## config.mk

```make
export PLATFORM = asap7
export DESIGN_NAME = spi_xfer_ctrl
export DESIGN_NICKNAME = d
export VERILOG_FILES = /design/src/rtl/spi_pkg.sv /design/src/rtl/spi_sclk_gen.sv /design/src/rtl/spi_xfer_ctrl.sv
export SDC_FILE = /design/constraint.sdc
export NUM_CORES = 1
export LEC_CHECK = 0
export BUFFER_PORTS_ARGS = -buffer_cell BUFx3_ASAP7_75t_R
export CELL_PAD_IN_SITES_DETAIL_PLACEMENT = 0
export CELL_PAD_IN_SITES_GLOBAL_PLACEMENT = 1
export CORE_ASPECT_RATIO = 1.2
export CORE_MARGIN = 1
export CORE_UTILIZATION = 50
export CORNER = BC
export DETAILED_ROUTE_END_ITERATION = 7
export PLACE_DENSITY = 0.94
export SYNTH_ARGS = -nofsm -noshare
export SYNTH_HDL_FRONTEND = slang
export SYNTH_SLANG_ARGS = --single-unit
```

## constraint.sdc

```tcl
# times in ps, capacitances in fF
create_clock -name clk -period 610 [get_ports clk]
set_input_delay 122 -clock clk [delete_from_list [all_inputs] [get_ports clk]]
set_output_delay 122 -clock clk [all_outputs]
set_load 2 [all_outputs]
```

## src/rtl/spi_pkg.sv

```systemverilog
// Shared types and constants for the SPI master transaction path.
// States, length width and clock mode.
package spi_pkg;

  localparam int SPI_MAXLEN_DEF = 16;
  localparam int SPI_LEN_W = $clog2(SPI_MAXLEN_DEF) + 1;

  localparam logic CPOL = 1'b0;
  localparam logic CPHA = 1'b0;

  typedef enum logic [2:0] {
    IDLE,
    SETUP,
    XFER,
    HOLD,
    DONE
  } spi_state_e;

endpackage

```

## src/rtl/spi_sclk_gen.sv

```systemverilog
// Half-period down-counter; one-cycle tick every H cycles while enabled.
// Reloads H-1 whenever disabled so each enable starts a full half-period.
module spi_sclk_gen #(
  parameter int W = 16
) (
  input  logic         clk,
  input  logic         rst,
  input  logic         i_en,
  input  logic [W-1:0] i_half,
  output logic         o_tick
);

  logic [W-1:0] r_cnt;

  always_ff @(posedge clk or negedge rst) begin
    if (!rst) begin
      r_cnt <= '0;
    end else if (!i_en || r_cnt == '0) begin
      r_cnt <= i_half - W'(1);
    end else begin
      r_cnt <= r_cnt - W'(1);
    end
  end

  assign o_tick = i_en && (r_cnt == '0);

endmodule

```

## src/rtl/spi_xfer_ctrl.sv

```systemverilog
// SPI master transaction controller: request handshake, CS/SCLK timing,
// MSB-first shift out, MISO capture and single-cycle response.
module spi_xfer_ctrl
  import spi_pkg::*;
#(
  parameter int SPI_MAXLEN = 16,
  parameter int CLK_DIV_W  = 16
) (
  input  logic                            clk,
  input  logic                            rst,
  input  logic [CLK_DIV_W-1:0]            clk_divide,
  input  logic                            req_valid,
  output logic                            req_ready,
  input  logic [$clog2(SPI_MAXLEN):0]     req_len,
  input  logic [SPI_MAXLEN-1:0]           req_data,
  output logic                            rsp_valid,
  output logic [SPI_MAXLEN-1:0]           rsp_data,
  output logic                            rsp_err,
  output logic                            busy,
  output logic                            spi_clk,
  output logic                            spi_cs_n,
  output logic                            spi_mosi,
  input  logic                            spi_miso
);

  localparam int LW = $clog2(SPI_MAXLEN) + 1;
  localparam logic [LW-1:0] MAXL = LW'(SPI_MAXLEN);

  spi_state_e r_state, w_next;

  logic [LW-1:0]         r_len, r_bitcnt;
  logic [CLK_DIV_W-1:0]  r_h, w_h_in, w_half;
  logic [SPI_MAXLEN-1:0] r_tx, r_rx, r_rsp_data, w_tx_al;
  logic                  r_rsp_err, r_sclk;
  logic                  w_accept, w_len_ok, w_tick, w_en, w_last;

  assign w_accept = req_valid && (r_state == IDLE);
  assign w_len_ok = (req_len != '0) && (req_len <= MAXL);
  assign w_h_in   = (clk_divide == '0) ? CLK_DIV_W'(1) : clk_divide;
  assign w_half   = (r_state == IDLE) ? w_h_in : r_h;
  assign w_tx_al  = req_data << (MAXL - req_len);
  assign w_en     = (r_state == SETUP) || (r_state == XFER)
                 || (r_state == HOLD);

  // Last event of XFER: end of the low half after the Nth fall.
  assign w_last = (r_state == XFER) && w_tick
               && (r_sclk == CPOL) && (r_bitcnt == r_len);

  spi_sclk_gen #(
    .W (CLK_DIV_W)
  ) u_sclk_gen (
    .clk    (clk),
    .rst    (rst),
    .i_en   (w_en),
    .i_half (w_half),
    .o_tick (w_tick)
  );

  always_ff @(posedge clk or negedge rst) begin
    if (!rst) begin
      r_state <= IDLE;
    end else begin
      r_state <= w_next;
    end
  end

  always_comb begin
    w_next = r_state;
    unique case (r_state)
      IDLE:    if (w_accept) w_next = w_len_ok ? SETUP : DONE;
      SETUP:   if (w_tick) w_next = XFER;
      XFER:    if (w_last) w_next = HOLD;
      HOLD:    if (w_tick) w_next = DONE;
      DONE:    w_next = IDLE;
      default: w_next = IDLE;
    endcase
  end

  always_comb begin
    req_ready = 1'b0;
    busy      = 1'b1;
    spi_cs_n  = 1'b0;
    rsp_valid = 1'b0;
    unique case (r_state)
      IDLE: begin
        req_ready = 1'b1;
        busy      = 1'b0;
        spi_cs_n  = 1'b1;
      end
      DONE: begin
        spi_cs_n  = 1'b1;
        rsp_valid = 1'b1;
      end
      default: ;
    endcase
  end

  always_ff @(posedge clk or negedge rst) begin
    if (!rst) begin
      r_len      <= '0;
      r_bitcnt   <= '0;
      r_h        <= CLK_DIV_W'(1);
      r_tx       <= '0;
      r_rx       <= '0;
      r_sclk     <= CPOL;
      r_rsp_data <= '0;
      r_rsp_err  <= 1'b0;
    end else if (w_accept) begin
      r_len    <= req_len;
      r_h      <= w_h_in;
      r_tx     <= w_len_ok ? w_tx_al : '0;
      r_rx     <= '0;
      r_bitcnt <= '0;
      r_sclk   <= CPOL;
      if (!w_len_ok) begin
        r_rsp_data <= '0;
        r_rsp_err  <= 1'b1;
      end
    end else if (w_tick) begin
      unique case (r_state)
        SETUP: begin
          r_sclk <= ~CPOL;
          r_rx   <= {r_rx[SPI_MAXLEN-2:0], spi_miso};
        end
        XFER: begin
          if (r_sclk != CPOL) begin
            r_sclk   <= CPOL;
            r_bitcnt <= r_bitcnt + LW'(1);
            if (r_bitcnt + LW'(1) != r_len) begin
              r_tx <= r_tx << 1;
            end
          end else if (!w_last) begin
            r_sclk <= ~CPOL;
            r_rx   <= {r_rx[SPI_MAXLEN-2:0], spi_miso};
          end
        end
        HOLD: begin
          r_tx       <= '0;
          r_rsp_data <= r_rx;
          r_rsp_err  <= 1'b0;
        end
        default: ;
      endcase
    end
  end

  assign spi_clk  = r_sclk;
  assign spi_mosi = r_tx[SPI_MAXLEN-1];
  assign rsp_data = r_rsp_data;
  assign rsp_err  = r_rsp_err;

endmodule

```

==> results.json, run 1 <==
{
  "status": "finished, final reports clean",
  "port_buffers": 63,
  "end_kind": "flop",
  "cts_setup_buffers": 0,
  "grt_pass1_vias": 5714,
  "cts_resized": 0,
  "syn_inst": 645,
  "m3_length_um": 858,
  "cts_root_buf": "BUFx4",
  "gr-total-overflow": 0,
  "stdcell_count": 887,
  "synth_area_um2": 87.83,
  "tightest_slew_ps": 188.4,
  "critPathKind": "reg2reg",
  "worstHoldStart": "rsp_data[7]",
  "wl_m2_um": 621,
  "grt_pass1_wl_mm": 2.696,
  "skew_ps": 4.622,
  "grt_max_degree": 59,
  "wl_mm": 1.673,
  "critical_path_arrival_ps": 433,
  "worst_slew_margin_rel_pct": 41.12,
  "startpoint_type": "flop",
  "maxCapViolations": 0,
  "row_count": 53,
  "crit_buf_inv": 2,
  "synthArstFlopShare_pct": 100.0,
  "rsz0062_at_grt": "no",
  "ir_drop_v": 0.001252,
  "die_w_um": 14.10,
  "path_cells": "NAND3x2 -> INVx1 -> BUFx3 -> NAND2x1 -> OA21x2 -> AO21x1 -> OA21x2",
  "syn_area_per_cell_um2": 0.1362,
  "setup_tns_ps": 0,
  "dp.cells": 871,
  "min_period_ps": 394.5,
  "ys_seq_area_share_pct": 41.00,
  "slew_violations": 0,
  "leakagePower_nw": 61.26,
  "m4_wirelength_um": 151,
  "clockBufferDepth": 2,
  "cp_top_family": "compound AO/OA/AOI/OAI gates",
  "io_pins": 64,
  "worst_ep_required_time_ps": 648,
  "synth_top_area_cell": "DFFASRHQNx1",
  "cts_sinks": 95,
  "synth-main-ff-cell": "DFFASRHQNx1",
  "cts_hold_buf": 0,
  "ys_ff_latch": 95,
  "wl_per_cell_um": 1.886,
  "initial_core_util_pct": 50.97,
  "grtUsageTotal_pct": 8.845,
  "dp_hpwl_mm": 1.278,
  "finalHoldViolCount": 0,
  "synthTopCellsByCount": "DFFASRHQNx1, AO21x1, INVx1",
  "synthTopCellsByArea": "DFFASRHQNx1, AO21x1, OA211x2",
  "setup.worst_path.start": "r_state[0]",
  "layout-drive-gt1-share_pct": 30.73,
  "die_area_um2": 232.9,
  "synth_cell_types": 37,
  "clkLatencyLatePin_ps": 50,
  "period_share_pct": 64.67,
  "drt_iter0_drc": 132,
  "dr.pass1.iters": 4,
  "netlist.area_leader.share_pct": 41.00,
  "antennaDiodeCount": 0,
  "cp_slowest_cell": "AO21x1",
  "nets": 817,
  "timing.rr.start": "r_state[0]",
  "core_um2": 172.3,
  "crit_top_cell": "OA21x2",
  "critPathMaxFanout": 31,
  "slowest_delay_ps": 83,
  "clkSlewWorstSetupHoldPaths_ps": 22,
  "drtAntennaViolNets": 0,
  "place.gp.congestion": 0.5570,
  "cts_buffers": 9,
  "setup_viol": 0,
  "htreeDepth": 3,
  "die_y_um": 16.52,
  "syn_to_final_growth_pct": 12.72,
  "yosysWarningCount": 1,
  "max_freq_mhz": 2535,
  "drc": 0,
  "num_vias": 6333,
  "vias_per_cell": 7.140,
  "hp-class": "reg2reg",
  "power.density_mw_per_mm2": 3692,
  "cts_tree": "done",
  "yosysMostFrequentCell": "DFFASRHQNx1",
  "utilization_pct": 57.45
}
[logic make-up (layout without fill, tap and decap cells)]
logic type      after synthesis  in the layout  synth area share, %
compound gates              215            215                25.37
xor+xnor                     23             23                4.233
buf+inv                      95            137                6.756
flops                        95             95                41.00
other cells                   1             95              0.04980
simple gates                216            216                22.59
[area by class of cell]
cell class	instances	area, um^2
repair buffers	66	5.774
fillers	911	73.32
clock inverters	5	0.4811
clock buffers	11	1.166
tie cells	95	4.155
flip-flops and latches	95	36.01
well taps	106	3.091
inverters	55	2.479
multi-input cells	454	45.84
[metrics by stage]
step | hold slack [ps] | area, um^2 | setup WS, ps | power, mW
6_report | 37.85 | 99.00 | 215.5 | 0.3655
5_1_grt | 38.88 | 99.00 | 204.0 | 0.3752
4_1_cts | 38.18 | 99.00 | 224.0 | 0.3661
3_5_place_dp | 38.21 | 97.35 | 227.0 | 0.2353
3_3_place_gp | 37.96 | 97.35 | 230.4 | 0.2347
2_1_floorplan | 36.19 | 91.94 | 276.5 | 0.2177
[cells in the final DEF, fill, tap and decap left out, drive strengths merged]
cell	count
XNOR2	16
BUF	77
DFFASRHQN	95
AND2	22
AO21	81
TIEHI	95
NAND2	39
AND4	6
NAND3	4
XOR2	7
AO32	16
AO221	2
AOI22	1
OR3	41
OA211	38
NOR2	37
OA21	39
AO22	1
OR5	3
INV	60
OR4	3
OAI21	33
AOI21	4
OR2	27
AND3	34
[per-layer routing]
metal  up-vias  part of all wire, %  global-route usage, %
M4          40                  9.0                  1.915
M7           -                    0                      0
M3         350                   51                  18.03
M6           0                    0                      0
M5           0                  2.4                  2.214
M1        2401                    -                      -
M2        3542                   37                  21.02
[registers in the layout, summed over array words and instances (netlist names), 3 cells and up]
register and cells:
r_tx 16, r_bitcnt 5, r_rx 16, r_len 5, rsp_data 16, r_state 3
u_sclk_gen.r_cnt 16, r_h 16
[final timing paths]
kind                                            end  slack (ps)  cells after the start
worst max register to register              r_tx[3]         215                      7
worst min register to register          rsp_data[7]          38                      1
worst max-delay path                        r_tx[3]         215                      7
max in group asynchronous       u_sclk_gen.r_cnt[2]         421                      2
worst min-delay path                    rsp_data[7]          38                      1
min in group asynchronous                  r_tx[11]          83                      1
[where the power goes]
| part | internal (mW) | total [mW] | leakage, nW | switching [mW] |
|---|---|---|---|---|
| registers | 0.177 | 0.177 | 11.5 | 0 |
| clock network | 0.0512 | 0.136 | 1.26 | 0.0845 |
| logic | 0.0236 | 0.0525 | 48.5 | 0.0288 |
| total | 0.252 | 0.365 | 61.3 | 0.113 |
Note: power is estimated with default switching activity, not from simulation.
==> run 2: changes to the inputs <==
--- a/config.mk
+++ b/config.mk
@@ -10,10 +10,10 @@
 export CELL_PAD_IN_SITES_GLOBAL_PLACEMENT = 1
 export CORE_ASPECT_RATIO = 1.2
 export CORE_MARGIN = 1
-export CORE_UTILIZATION = 50
+export CORE_UTILIZATION = 44
 export CORNER = BC
 export DETAILED_ROUTE_END_ITERATION = 7
-export PLACE_DENSITY = 0.94
+export PLACE_DENSITY = 0.88
 export SYNTH_ARGS = -nofsm -noshare
 export SYNTH_HDL_FRONTEND = slang
 export SYNTH_SLANG_ARGS = --single-unit
==> constraint.sdc (replaced) <==
# times in ps, capacitances in fF
create_clock -name clk -period 360 [get_ports clk]
set_input_delay 72 -clock clk [delete_from_list [all_inputs] [get_ports clk]]
set_output_delay 72 -clock clk [all_outputs]
set_load 2 [all_outputs]
==> run 2 against run 1 <==
Via count is 0.92% lower. Largest cell class unchanged. Sequential share of layout area down 0.49 points. Count of clock-buffer cells in the layout decreased by 1. Flip-flop and latch count unchanged. Final cell count up 1.6%. Setup slack lost 180 ps. Critical endpoint is now req_ready. Sequential power up 69%. Clock skew fell by 0.24 ps. Combinational power is 71% higher.
==> results.json, run 2 (synthesized netlist as in run 1, its figures left out) <==
{
  "status": "finished, final reports clean",
  "seq_power_share_pct": 47.8,
  "p_clk_share_pct": 37.9,
  "clkLatencyLatePin_ps": 51,
  "grtUsageTotal_pct": 8.252,
  "gr-total-overflow": 0,
  "core_um2": 197.8,
  "drt_iter0_drc": 183,
  "slowest_delay_ps": 76,
  "stdcell_count": 901,
  "drtAntennaViolNets": 0,
  "layout-drive-gt1-share_pct": 31.26,
  "pwr-share-comb_pct": 14.3,
  "wl_mm": 1.723,
  "grt_pass1_wl_mm": 2.848,
  "wl_per_cell_um": 1.912,
  "cts_root_buf": "BUFx4",
  "crit_buf_inv": 3,
  "maxCapViolations": 0,
  "power.total_uw": 628.1,
  "switching_power_uw": 200.8,
  "ir_drop_v": 0.002013,
  "cts_buffers": 9,
  "cts_tree": "done",
  "cp_top_family": "buffers and inverters",
  "min_period_ps": 320.7,
  "io_pins": 64,
  "seq_area_um2": 36.01,
  "rsz0062_at_grt": "no",
  "num_vias": 6275,
  "htreeDepth": 3,
  "path_cells": "NAND3x2 -> INVx1 -> BUFx3 -> BUFx3",
  "critical_path_arrival_ps": 249,
  "worst_ep_required_time_ps": 288,
  "internal_power_uw": 427.2,
  "initial_core_util_pct": 44.41,
  "m3_length_um": 910,
  "m4_wirelength_um": 129,
  "clkSlewWorstSetupHoldPaths_ps": 23,
  "whs_ps": 25.76,
  "reg2reg_slack_ps": 47,
  "swShare_pct": 31.97,
  "clockBufferDepth": 2,
  "cp_slowest_cell": "DFFASRHQNx1",
  "max_freq_mhz": 3118,
  "critPathMaxFanout": 16,
  "grt_pass1_vias": 5997,
  "cts_sinks": 95,
  "critPathKind": "reg2out",
  "grt_max_degree": 55,
  "multiInputGateArea_um2": 45.84,
  "die_y_um": 17.48,
  "crit_top_cell": "BUFx3",
  "hp-class": "in2async",
  "dr.pass1.iters": 3,
  "vias_per_cell": 6.964,
  "final_cell_mix": "DFFASRHQNx1, TIEHIx1, AO21x1",
  "finalHoldViolCount": 0,
  "leakagePower_nw": 62.33,
  "end_kind": "primary output",
  "row_count": 57,
  "nFillCells": 1067,
  "dp.cells": 885,
  "port_buffers": 63,
  "antennaDiodeCount": 0,
  "tightest_slew_ps": 118.0,
  "worst_slew_margin_rel_pct": 63.12,
  "r2r_cells": 8,
  "skew_ps": 4.382,
  "worstSetupPathDepth": 4,
  "die_area_um2": 260.3,
  "cts_resized": 0,
  "place.gp.congestion": 0.5661,
  "power.density_mw_per_mm2": 6259,
  "cts_setup_buffers": 0,
  "wl_m2_um": 641,
  "period_share_pct": 89.08,
  "syn_to_final_growth_pct": 14.26,
  "setup_tns_ps": 0,
  "slew_violations": 0,
  "drc": 0,
  "nets": 823,
  "cts_hold_buf": 0,
  "setup_viol": 0,
  "dp_hpwl_mm": 1.297,
  "die_w_um": 14.90,
  "startpoint_type": "flop"
}
==> run 2: path summary, 6_finish.rpt <==
kind | start | end
min reg2reg | rsp_data[6] | rsp_data[6]
max in group asynchronous | rst | r_rx[0]
max | r_state[1] | req_ready
min | rst | u_sclk_gen.r_cnt[8]
min in group clk | clk_divide[13] | r_h[13]
max reg2reg | u_sclk_gen.r_cnt[8] | u_sclk_gen.r_cnt[15]
==> run 2: worst reg2reg max path: cells and delay by family (launching register included) <==
family          cells  stage delay, ps
simple gates        5             153
flops               1              49
xor+xnor            1              16
compound gates      2              81
==> run 2: metrics by stage <==
step	worst slack, ps	instance area, um^2	utilization (%)
floorplan	76.51	91.94	-
CTS	39.59	100.4	50.74
finish	39.32	100.4	50.74
global route	30.76	100.4	50.74
detailed placement	30.99	98.23	49.66
global placement	33.78	98.23	49.66
==> run 2: cell type report <==
| type | count | share of cell area [%] |
|---|---|---|
| flip-flops and latches | 95 | 35.89 |
| clock buffers | 10 | 1.090 |
| well taps | 114 | 3.313 |
| clock inverters | 6 | 1.032 |
| multi-input cells | 454 | 45.68 |
| inverters | 55 | 2.470 |
| repair buffers | 72 | 6.393 |
| tie cells | 95 | 4.141 |
==> run 2: power by group through the flow <==
stage	sequential [mW]	clock [mW]	combinational, mW
floorplan	0.310	0	0.0588
global placement	0.310	0	0.0879
detailed placement	0.310	0	0.0890
CTS	0.300	0.242	0.0891
global route	0.300	0.253	0.0943
finish	0.300	0.238	0.0899
==> run 2: routing by layer <==
layer	global-route usage [%]	part of all wire (%)
M5	2.028	2.4
M2	18.30	37
M3	17.73	53
M6	0	0
M4	2.052	7.5
M7	0	0
